===== config.mk =====
export PLATFORM = asap7
export DESIGN_NAME = wb_byte_master
export DESIGN_NICKNAME = d
export VERILOG_FILES = /design/src/rtl/wb_byte_master_pkg.sv /design/src/rtl/wb_byte_master_shreg.sv /design/src/rtl/wb_byte_master.sv
export SDC_FILE = /design/constraint.sdc
export NUM_CORES = 1
export LEC_CHECK = 0
export BUFFER_PORTS_ARGS = -buffer_cell BUFx3_ASAP7_75t_R
export CELL_PAD_IN_SITES_DETAIL_PLACEMENT = 0
export CELL_PAD_IN_SITES_GLOBAL_PLACEMENT = 1
export CORE_MARGIN = 1
export CORE_UTILIZATION = 40
export CORNER = BC
export CTS_BUF_LIST = BUFx4_ASAP7_75t_R BUFx8_ASAP7_75t_R
export DETAILED_ROUTE_END_ITERATION = 7
export GPL_TIMING_DRIVEN = 1
export MAX_ROUTING_LAYER = M5
export PLACE_DENSITY_LB_ADDON = 0.1
export SLEW_MARGIN = 20
export SYNTH_ARGS = -nofsm -noshare
export SYNTH_HDL_FRONTEND = slang
export SYNTH_HIERARCHICAL = 1
export SYNTH_MINIMUM_KEEP_SIZE = 0
export SYNTH_SLANG_ARGS = --single-unit

===== constraint.sdc =====
# times in ps, capacitances in fF
create_clock -name clk -period 250 [get_ports clk]
set_clock_uncertainty 15 [all_clocks]
set_input_delay 0 -clock clk [delete_from_list [all_inputs] [get_ports clk]]
set_output_delay 0 -clock clk [all_outputs]
set_load 0.5 [all_outputs]

===== src/rtl/wb_byte_master_pkg.sv =====
// Shared types and constants for the byte-serial Wishbone initiator.
// Holds the FSM state enum, status codes, header field positions and bus widths.
package wb_byte_master_pkg;

  localparam int ADR_W = 14;
  localparam int DAT_W = 32;

  localparam int HDR_WE_BIT  = 7;
  localparam int HDR_SEL_LSB = 0;

  localparam logic [7:0] STATUS_ACK     = 8'h00;
  localparam logic [7:0] STATUS_TIMEOUT = 8'h01;

  typedef enum logic [2:0] {
    S_HDR,
    S_AHI,
    S_ALO,
    S_WDAT,
    S_BUS,
    S_RSTAT,
    S_RDAT
  } state_t;

endpackage


===== src/rtl/wb_byte_master_shreg.sv =====
// wb_byte_shreg: 32-bit byte-lane assembler/serialiser with a 2-bit lane index.
// Ports: clk, rst, wr (write byte_in to lane idx), load (take word_in, idx=0),
// adv (idx+1, wraps), word, byte_out (lane idx), idx.
import wb_byte_master_pkg::*;

module wb_byte_shreg (
  input  logic             clk,
  input  logic             rst,
  input  logic             wr,
  input  logic [7:0]       byte_in,
  input  logic             load,
  input  logic [DAT_W-1:0] word_in,
  input  logic             adv,
  output logic [DAT_W-1:0] word,
  output logic [7:0]       byte_out,
  output logic [1:0]       idx
);

  always_ff @(posedge clk or posedge rst) begin
    if (rst) begin
      word <= '0;
      idx  <= 2'd0;
    end else if (load) begin
      word <= word_in;
      idx  <= 2'd0;
    end else begin
      if (wr)
        word[{idx, 3'b000} +: 8] <= byte_in;
      if (adv)
        idx <= idx + 2'd1;
    end
  end

  assign byte_out = word[{idx, 3'b000} +: 8];

endmodule


===== src/rtl/wb_byte_master.sv =====
// Byte-serial command stream to single-beat Wishbone initiator, 8-bit response stream.
// Ports: clk, rst (async, high), cmd_* in stream, rsp_* out stream, wb_* master port.
// Build option: define WB_TIMEOUT_EN to abort a bus cycle after TIMEOUT_CYCLES.
import wb_byte_master_pkg::*;

module wb_byte_master #(
  parameter int TIMEOUT_CYCLES = 255
) (
  input  logic             clk,
  input  logic             rst,
  input  logic [7:0]       cmd_data,
  input  logic             cmd_valid,
  output logic             cmd_ready,
  output logic [7:0]       rsp_data,
  output logic             rsp_valid,
  input  logic             rsp_ready,
  output logic             wb_CYC,
  output logic             wb_STB,
  output logic             wb_WE,
  output logic [ADR_W-1:0] wb_ADR,
  output logic [3:0]       wb_SEL,
  output logic [DAT_W-1:0] wb_DAT_MOSI,
  input  logic [DAT_W-1:0] wb_DAT_MISO,
  input  logic             wb_ACK
);

  state_t state, state_n;

  logic             we_q;
  logic [3:0]       sel_q;
  logic [ADR_W-1:0] adr_q;
  logic [7:0]       status_q;

  logic             cmd_fire;
  logic             tmo_hit;
  logic             bus_done;

  logic             sh_wr;
  logic             sh_load;
  logic             sh_adv;
  logic [DAT_W-1:0] sh_word_in;
  logic [DAT_W-1:0] sh_word;
  logic [7:0]       sh_byte;
  logic [1:0]       sh_idx;

  assign cmd_fire = cmd_valid && cmd_ready;

`ifdef WB_TIMEOUT_EN
  localparam int TW = $clog2(TIMEOUT_CYCLES + 1);
  localparam logic [TW-1:0] T_LAST = TW'(TIMEOUT_CYCLES - 1);

  logic [TW-1:0] tmo_cnt;

  // Held at zero outside BUS, so it is clear on every BUS entry.
  always_ff @(posedge clk or posedge rst) begin
    if (rst)
      tmo_cnt <= '0;
    else if (state != S_BUS)
      tmo_cnt <= '0;
    else if (!wb_ACK)
      tmo_cnt <= tmo_cnt + 1'b1;
  end

  // An ACK in the expiry cycle takes priority.
  assign tmo_hit = (tmo_cnt == T_LAST) && !wb_ACK;
`else
  logic [31:0] unused_tmo;
  assign unused_tmo = TIMEOUT_CYCLES;
  assign tmo_hit    = 1'b0;
`endif

  assign bus_done = (state == S_BUS) && (wb_ACK || tmo_hit);

  always_ff @(posedge clk or posedge rst) begin
    if (rst)
      state <= S_HDR;
    else
      state <= state_n;
  end

  always_comb begin
    state_n = state;
    case (state)
      S_HDR:   if (cmd_fire) state_n = S_AHI;
      S_AHI:   if (cmd_fire) state_n = S_ALO;
      S_ALO:   if (cmd_fire) state_n = we_q ? S_WDAT : S_BUS;
      S_WDAT:  if (cmd_fire && sh_idx == 2'd3) state_n = S_BUS;
      S_BUS:   if (bus_done) state_n = S_RSTAT;
      S_RSTAT: if (rsp_ready) state_n = we_q ? S_HDR : S_RDAT;
      S_RDAT:  if (rsp_ready && sh_idx == 2'd3) state_n = S_HDR;
      default: state_n = S_HDR;
    endcase
  end

  always_comb begin
    cmd_ready  = 1'b0;
    rsp_valid  = 1'b0;
    rsp_data   = 8'h00;
    sh_wr      = 1'b0;
    sh_adv     = 1'b0;
    sh_load    = 1'b0;
    sh_word_in = wb_ACK ? wb_DAT_MISO : '0;
    case (state)
      S_HDR, S_AHI, S_ALO: cmd_ready = 1'b1;
      S_WDAT: begin
        cmd_ready = 1'b1;
        sh_wr     = cmd_valid;
        sh_adv    = cmd_valid;
      end
      S_BUS:   sh_load = bus_done;
      S_RSTAT: begin
        rsp_valid = 1'b1;
        rsp_data  = status_q;
      end
      S_RDAT: begin
        rsp_valid = 1'b1;
        rsp_data  = sh_byte;
        sh_adv    = rsp_ready;
      end
      default: ;
    endcase
  end

  always_ff @(posedge clk or posedge rst) begin
    if (rst) begin
      we_q     <= 1'b0;
      sel_q    <= 4'h0;
      adr_q    <= '0;
      status_q <= STATUS_ACK;
    end else begin
      if (cmd_fire && state == S_HDR) begin
        we_q  <= cmd_data[HDR_WE_BIT];
        sel_q <= cmd_data[HDR_SEL_LSB +: 4];
      end
      if (cmd_fire && state == S_AHI)
        adr_q[ADR_W-1:8] <= cmd_data[ADR_W-9:0];
      if (cmd_fire && state == S_ALO)
        adr_q[7:0] <= cmd_data;
      if (bus_done)
        status_q <= wb_ACK ? STATUS_ACK : STATUS_TIMEOUT;
    end
  end

  wb_byte_shreg u_shreg (
    .clk      (clk),
    .rst      (rst),
    .wr       (sh_wr),
    .byte_in  (cmd_data),
    .load     (sh_load),
    .word_in  (sh_word_in),
    .adv      (sh_adv),
    .word     (sh_word),
    .byte_out (sh_byte),
    .idx      (sh_idx)
  );

  // Bus strobes come straight from the state register: one clock after
  // the last command byte, and cleared asynchronously by reset.
  assign wb_CYC      = (state == S_BUS);
  assign wb_STB      = (state == S_BUS);
  assign wb_WE       = we_q;
  assign wb_ADR      = adr_q;
  assign wb_SEL      = sel_q;
  assign wb_DAT_MOSI = sh_word;

endmodule

Word-level counts from Yosys, hierarchy flattened. Index checks and enable logic that the tools add are counted.

Muxes and demuxes: 23. Add/subtract/negate cells: 2. Reduce and logical (&&, ||, !) cells: 13. Equal/unequal tests: 14. Shifts and indexed selects: 3.

Operator list (number): $mux 32 (3); $bwmux 32 (1); $shift 8x7->32 const A (1); $shiftx 32x6->8 (1); $shiftx 8x7->32 (1); $mux 3 (9); $pmux 3 s7 (1); $pmux 8 s2 (1); $ne 2x2->1 const B (6); $eq 3x3->1 const B (3); $logic_and 1x1->1 (7); $neg 5->7 (1); $reduce_and 7->1 (1); $eq 3x2->1 const B (2); $mux 1 (5); $mux 2 (2); $reduce_bool 2->1 (2); $reduce_or 4->1 (1); $eq 3x1->1 const B (1); $logic_not 3->1 (1); $add 2x1->2 const B (1); $eq 2x2->1 const B (1); $ne 2x1->1 const B (1); $pmux 1 s2 (1); $reduce_or 2->1 (1).

Output and inout bits: 63. Bits in registers: 64. Input bits: 45. Word-level logic and storage cells: 63.

Depth between registers and ports, before layout. Gate-level depths: netlist (run 1).

Word-level depth: 7. Mapped depth: 8. Gate-level depth less buffers: 6.

By module. The synthesis (run 1) kept the hierarchy.

Modules (own cells, without submodules): wb_byte_shreg (area each 34.117 um2, sequential area each 12.889 um2, times used 1, cells each 257); wb_byte_master (area each 21.476 um2, sequential area each 8.719 um2, times used 1, cells each 171).

Least setup slack after synthesis (run 1). OpenSTA, ideal clock, no wires.

Path type: register -> register. From: register state[2]. To: register u_shreg.word[24]. Required time: 220.3 ps. Arrival: 207.4 ps. Path buffers: 4. Period minus slack after synthesis: 237.1 ps. Slack: 12.9 ps. Cell stages (with the launch flop): 9. Library setup time: 14.7 ps. Path through: DFFASRHQNx1 -> BUFx6f -> AND2x2 -> BUFx2 -> AND3x1 -> BUFx2 -> AND3x1 -> BUFx2 -> OA221x2.

Elaborated cells on any way between the ends: 7. Classes of those cells: eq/ne (2); mux (3); reduce/logical (2).

RTL lines: start, declared (RTL line wb_byte_master.sv:27) `state_t state, state_n;`; start signal, assigned (RTL line wb_byte_master.sv:78) `state <= state_n;`; $eq 3x2->1 (RTL line wb_byte_master.sv:103) `case (state)`; $mux 1 (RTL line wb_byte_master.sv:103); net sh_wr (RTL line wb_byte_master.sv:38) `logic sh_wr;`; $reduce_bool 2->1 (no source line); end signal, assigned (RTL line wb_byte_master_shreg.sv:24) `word <= word_in;`; end signal, assigned by index (RTL line wb_byte_master_shreg.sv:28) `word[{idx, 3'b000} +: 8] <= byte_in;`; end, declared (RTL line wb_byte_master_shreg.sv:14) `output logic [DAT_W-1:0] word,`.

The timed path passes the listed nets, and every way through them passes these cells. A chain may end at the register's enable or synchronous reset.

Worst setup path after layout (run 1).
From: register u_shreg.idx[0]. To: output rsp_data[5].

Word-level cells in the longest chain between the ends: 2.

Ends and longest elaborated chain: start, declared (RTL line wb_byte_master_shreg.sv:16) `output logic [1:0] idx`; start signal, assigned (RTL line wb_byte_master_shreg.sv:30) `idx <= idx + 2'd1;`; $shiftx 32x6->8 (RTL line wb_byte_master_shreg.sv:34) `assign byte_out = word[{idx, 3'b000} +: 8];`; net sh_byte[5] (RTL line wb_byte_master.sv:43) `logic [7:0] sh_byte;`; $pmux 8 s2 (RTL line wb_byte_master.sv:103); end, declared (RTL line wb_byte_master.sv:14) `output logic [7:0] rsp_data,`.

The timed path passes the listed nets, and every way through them passes these cells.

==> results.md, run 1 <==
* Buffer count from post-CTS setup fixing at 0
* Library cell with the highest instance count after synthesis: INVx1_ASAP7_75t_R
* Netlist Area Pre-Place at 55.59 um2
* Minimum period implied by the final worst setup slack at 246.2 ps
* Residual DRC at 0
* Critical Path End Type: primary output
* Total via count in the routed design at 5025
* TritonCTS clock tree: done
* Width of the die at 13.79 um
* Warnings, synthesis at 33
* Height of the chip at 13.79 um
* Clock-pin transition on the worst setup and hold timing paths at 16 ps
* Wire length reported by the detailed router at 1491 um
* Total track usage at 12.69%
* Number of sinks driven by the clock tree at 57
* Post-Syn Area per Cell at 0.1299 um2
* Post-route worst hold slack at 2.258 ps
* Aggregate global routing overflow at 0
* Setup tns final at 0 ps
* Power Dens Cells at 30890 nW/um2
* Area used by sequential logic in the layout at 21.61 um2
* Routed vias/inst at 6.032
* Core Box Area at 136.0 um2
* Ant diodes at 0
* Final total power at 2523 uW
* Estimated wirelength of the detail-placed design at 1051 um
* Unique cell type count in the Yosys netlist at 28
* Count of input and output buffers at 107
* Number of global-route vias before repair at 4718
* Number of maximum-capacitance violations at 0
* M2 wire length at 575 um
* Syn-to-layout area delta at 46.86%
* Highest fanout seen on the critical path at 60
* Dominant cells by area after synthesis: DFFASRHQNx1_ASAP7_75t_R (39%), AND2x2_ASAP7_75t_R (8.2%), INVx1_ASAP7_75t_R (6.1%)
* Layout net count at 787
* Clk root buf: BUFx4_ASAP7_75t_R
* Final Wtd Congestion at 0.6271
* Clock buffer count from CTS at 9
* Worst IR Drop VDD at 9.980 mV
* Area after detailed placement at 68.38 um2
* Clock network latency to the later pin of the worst-skew pair at 46 ps
* Cell area after layout at 81.65 um2
* Type of the most critical hold path: input port to flop
* Setup-failing EPs final at 0
* Total Die Area at 190.1 um2
* Highest Clock Rate at 4062 MHz
* Cell Rows at 43
* Number of levels in the clock H-tree at 3
* Unrepaired setup endpoints after global routing: false
* Share of synthesized registers carrying an async set or reset at 100.0%
* Total M4 wirelength after detailed routing at 107 um
* Remaining max-slew budget at the tightest pin at 55.31%
* Transition time of the tightest slew-check pin at 143.0 ps
* Ratio of cells with drive above 1 in the final layout at 55.29%
* Util after Layout at 60.01%
* Max clock buf depth at 2
* Leakage power figure at 0.04474 uW
* First-pass GRT wire length at 2339 um
* CP Class: flop to primary output
* Detailed-router iteration count before antenna repair at 4
* CP Data Required Time at 235 ps
* M3 Routed Length at 730 um
* I/O pins at 108
* Cell taking the most area after synthesis: DFFASRHQNx1_ASAP7_75t_R
* Synth cell count leaders: INVx1_ASAP7_75t_R (77), DFFASRHQNx1_ASAP7_75t_R (57), AND2x2_ASAP7_75t_R (52)
* Arrival time of data at the critical path endpoint at 231 ps
* Cells after Synth at 428
* Initial standard-cell utilization of the core at 40.86%
* Post-DR wirelength/cell at 1.790 um
* Sequential fraction of the synthesis area at 38.87%
* Predominant post-synthesis flop cell: DFFASRHQNx1_ASAP7_75t_R
* Post-synthesis sequential element count at 57
* Pin count of the biggest net entering global routing at 61
* Max-slew violation total from the final report at 0
* Final hold vios at 0
* Number of antenna-violating nets in the routed design at 0
* Number of filler instances in the final layout at 765
* Top-area cell type share of the netlist area at 38.87%
* Area occupied by multi-input gates at 27.64 um2
* Type of origin of the critical path: flop
* Status: finished, final reports clean
* Tcrit/Tclk final at 98.47%
* Drt initial violations at 93
==> what timing repair did <==
action                                  4_1_cts  5_1_grt
endpoints found under the setup margin        0        9
hold endpoints to repair                    113       12
resized for setup                             0        3
hold buffers                                138       21
==> where the power goes <==
part | switching, uW | internal [uW] | leakage, uW
sequential | 126 | 616 | 0.00693
clock | 138 | 123 | 0.00116
combinational | 649 | 871 | 0.0366
==> path summary, 6_finish.rpt <==
kind	start	end	slack, ps	cells past startpoint
worst max-delay path	u_shreg/idx[0]$_DFFE_PP0P_	rsp_data[5]	4	5
worst min-delay path	wb_DAT_MISO[16]	u_shreg/word[16]$_DFFE_PP0P_	2	7
worst max register to register	state[2]$_DFFE_PP0P_	wb_ADR[8]$_DFFE_PP0P_	9	8
worst min register to register	status_q[0]$_DFFE_PP0P_	status_q[0]$_DFFE_PP0P_	26	1
max in group asynchronous	rst	u_shreg/idx[1]$_DFFE_PP0P_	163	8
min in group asynchronous	rst	u_shreg/word[15]$_DFFE_PP0P_	6	7
==> per-stage QoR <==
| step | std cells | worst slack, ps |
|---|---|---|
| after floorplan | 483 | 12.93 |
| after global placement | 658 | 8.300 |
| after detailed placement | 658 | 6.988 |
| after CTS | 812 | 4.373 |
| after global routing | 833 | 0.6761 |
| final | 833 | 3.820 |
==> per-layer routing <==
layer  global-route usage [%]  part of all wire (%)  up-vias
M1                          -                     -     1984
M2                      21.24                    39     2702
M3                      19.55                    49      269
M4                      2.734                   7.2       70
M5                      4.086                   5.2        0
M6                          -                     0        0
M7                          -                     0        -
==> logic make-up (layout without fill, tap and decap cells) <==
logic type / after synthesis / count (layout) / share of synthesized area, %
compound gates: 103 / 103 / 23.92
buf+inv: 111 / 375 / 11.36
other cells: 2 / 57 / 0.1574
xor+xnor: 4 / 4 / 1.180
simple gates: 151 / 151 / 24.52
flops: 57 / 57 / 38.87
==> sequential cells by signal, summed over array words and instances (netlist names) <==
signal,count
u_shreg/word,32
wb_ADR,14
wb_SEL,4
state,3
u_shreg/idx,2
status_q,1
wb_WE,1
==> placed cells by master (no fill, tap or decap), types with 2 or more instances in the layout <==
master	count
AND2x2_ASAP7_75t_R	51
AND3x1_ASAP7_75t_R	7
AND4x1_ASAP7_75t_R	8
AO21x1_ASAP7_75t_R	28
AOI221x1_ASAP7_75t_R	16
BUFx2_ASAP7_75t_R	159
BUFx3_ASAP7_75t_R	119
BUFx4_ASAP7_75t_R	10
DFFASRHQNx1_ASAP7_75t_R	57
INVx1_ASAP7_75t_R	77
INVx2_ASAP7_75t_R	2
INVx3_ASAP7_75t_R	5
NAND2x1_ASAP7_75t_R	38
NOR2x1_ASAP7_75t_R	20
OA211x2_ASAP7_75t_R	25
OA21x2_ASAP7_75t_R	23
OA221x2_ASAP7_75t_R	8
OR3x1_ASAP7_75t_R	16
OR5x1_ASAP7_75t_R	8
TIEHIx1_ASAP7_75t_R	57
XOR2x2_ASAP7_75t_R	2
==> critical path, cell delays in order (launching register included) <==
cell and delay (ps):
DFFASRHQNx1_ASAP7_75t_R 50, BUFx10_ASAP7_75t_R 28, OA211x2_ASAP7_75t_R 40, AO21x1_ASAP7_75t_R 16
AND2x2_ASAP7_75t_R 15, BUFx3_ASAP7_75t_R 12
==> cell type report <==
type | count | area share, %
clock buffers | 11 | 1.464
repair buffers | 280 | 27.37
inverters | 79 | 4.268
well taps | 86 | 3.071
flip-flops and latches | 57 | 26.46
tie cells | 57 | 3.054
multi-input cells | 258 | 33.86
clock inverters | 5 | 0.4464
(Power assumes the default switching activity.)
==> run 2: changes to the inputs <==
- BUFFER_PORTS_ARGS: -buffer_cell BUFx3_ASAP7_75t_R -> unset
- DONT_BUFFER_PORTS: unset -> 1
- HOLD_SLACK_MARGIN: unset -> 15.0
==> results.md, run 2 (synthesized netlist as in run 1, its figures left out) <==
* CP Class: flop to flop
* CP Data Required Time at 269 ps
* Clock network latency to the later pin of the worst-skew pair at 46 ps
* Startpoint of the lowest-slack hold path: wb_DAT_MISO[21]
* Type of origin of the critical path: flop
* Setup tns final at 0 ps
* First-pass GRT wire length at 2280 um
* Ant diodes at 0
* Slack of the worst reg-to-reg path at 6 ps
* Pin count of the biggest net entering global routing at 61
* Worst flop-to-flop path startpoint: state[0]$_DFFE_PP0P_
* Hold depth at 6
* Commonest non-fill, non-tap cell in the layout: BUFx2_ASAP7_75t_R
* Initial standard-cell utilization of the core at 40.86%
* Failing checks: hold timing
* Total via count in the routed design at 5150
* Power Dens Cells at 30200 nW/um2
* Total track usage at 12.58%
* Number of filler instances in the final layout at 782
* Clock-pin transition on the worst setup and hold timing paths at 15 ps
* Aggregate global routing overflow at 0
* Count of input and output buffers at 0
* Depth of the worst register-to-register path at 9
* Number of sinks driven by the clock tree at 57
* Routed vias/inst at 6.242
* Area used by sequential logic in the layout at 21.61 um2
* Final Wtd Congestion at 0.5911
* Area occupied by multi-input gates at 27.59 um2
* Drt initial violations at 91
* Hold Path Sink: u_shreg/word[21]$_DFFE_PP0P_
* Residual DRC at 0
* Total Die Area at 190.1 um2
* Final Instance Count excl. Fillers at 825
* Number of global-route vias before repair at 4195
* I/O pins at 108
* Post-DR wirelength/cell at 1.899 um
* Final hold vios at 1
* Ratio of cells with drive above 1 in the final layout at 54.80%
* Post-route worst hold slack at -9.857 ps
* Final total power at 2399 uW
* Leakage power figure at 0.04167 uW
* Flip-flop count of the largest register, all copies and words added at 32
* Worst IR Drop VDD at 8.754 mV
* Tcrit/Tclk final at 97.56%
* Type of the most critical hold path: input port to flop
* TritonCTS clock tree: done
* Critical Path End Type: flop
* Reg-to-reg endpoint: state[1]$_DFFE_PP0P_
* Status: complete, but fails checks
* Number of placed cells counting well taps at 554
* Top reg by flops: u_shreg/word
* Number of antenna-violating nets in the routed design at 0
* Cell Rows at 43
* Core Box Area at 136.0 um2
* Layout net count at 779
* Number of levels in the clock H-tree at 3
* Clock buffer count from CTS at 9
* Arrival time of data at the critical path endpoint at 263 ps
* Detailed-router iteration count before antenna repair at 4
* Commonest cells after routing, fill and taps aside: BUFx2_ASAP7_75t_R (255), INVx1_ASAP7_75t_R (77), DFFASRHQNx1_ASAP7_75t_R (57), TIEHIx1_ASAP7_75t_R (57), AND2x2_ASAP7_75t_R (52)
* Unrepaired setup endpoints after global routing: false
* Highest Clock Rate at 4100 MHz
* Max clock buf depth at 2
* Transition time of the tightest slew-check pin at 145.7 ps
* Setup-failing EPs final at 0
* Wire length reported by the detailed router at 1567 um
* Buffer count from post-CTS setup fixing at 0
* Estimated wirelength of the detail-placed design at 1032 um
* Remaining max-slew budget at the tightest pin at 54.48%
* Syn-to-layout area delta at 42.85%
* Minimum period implied by the final worst setup slack at 243.9 ps
* Max-slew violation total from the final report at 0
* Highest fanout seen on the critical path at 8
* Height of the chip at 13.79 um
* Width of the die at 13.79 um
* Clk root buf: BUFx4_ASAP7_75t_R
* Number of maximum-capacitance violations at 0
* Util after Layout at 58.38%
## run 2: cell count changes in the layout (fill, tap and decap cells not counted), sizes merged
| cell | previous run | this run |
|---|---|---|
| INV | 84 | 85 |
| BUF | 291 | 282 |
## run 2: power breakdown
group | total (uW) | internal (uW) | switching (uW) | leakage, uW
clock | 250 | 113 | 137 | 0.00108
sequential | 745 | 616 | 129 | 0.00693
combinational | 1400 | 769 | 635 | 0.0337
total | 2400 | 1500 | 900 | 0.0417
## run 2: per-stage QoR
stage          worst slack, ps  area, um2  hold WS [ps]
6_report                 6.109      79.42        -9.857
5_1_grt                  2.554      79.42        -10.64
4_1_cts                  15.24      69.36        -45.46
3_5_place_dp             32.28      59.34        -9.529
3_3_place_gp             31.95      59.34        -9.503
2_1_floorplan            12.93      58.00        -10.12
## run 2: critical path, cell delays in order, from the launching register on
cell,delay [ps]
DFFASRHQNx1_ASAP7_75t_R,52
BUFx3_ASAP7_75t_R,25
XNOR2x1_ASAP7_75t_R,22
OR3x1_ASAP7_75t_R,23
BUFx2_ASAP7_75t_R,14
OA211x2_ASAP7_75t_R,24
BUFx2_ASAP7_75t_R,17
NAND2x1_ASAP7_75t_R,10
BUFx2_ASAP7_75t_R,13
OA21x2_ASAP7_75t_R,16
## run 2: final cells by class
type	instances	share of cell area (%)
tap	86	3.158
timing repair buffer	272	25.50
multi-input combinational	258	34.73
inverter	79	4.388
clock inverter	6	0.4957
clock buffer	10	1.377
sequential	57	27.21
tie	57	3.139
## run 2: worst max-delay path by stage
stage	start	end	slack (ps)	cells past startpoint
global route	state[0]$_DFFE_PP0P_	state[2]$_DFFE_PP0P_	3	9
floorplan	state[2]$_DFFE_PP0P_	u_shreg/word[24]$_DFFE_PP0P_	13	8
CTS	state[2]$_DFFE_PP0P_	u_shreg/word[8]$_DFFE_PP0P_	15	8
finish	state[0]$_DFFE_PP0P_	state[1]$_DFFE_PP0P_	6	9
global placement	state[2]$_DFFE_PP0P_	u_shreg/word[10]$_DFFE_PP0P_	32	7
detailed placement	state[2]$_DFFE_PP0P_	u_shreg/word[10]$_DFFE_PP0P_	32	7
## run 2: timing repair
item	4_1_cts	5_1_grt
hold endpoints to repair	114	48
hold buffers	117	138
resized for setup	0	0
## run 2: layer usage
layer  vias up  wire [um]  GRT usage [%]
M7           -          0              -
M4          65        151          3.728
M3         312        782          19.65
M5           0         56          3.091
M1        1969          -              -
M2        2804        576          20.65
M6           0          0              -
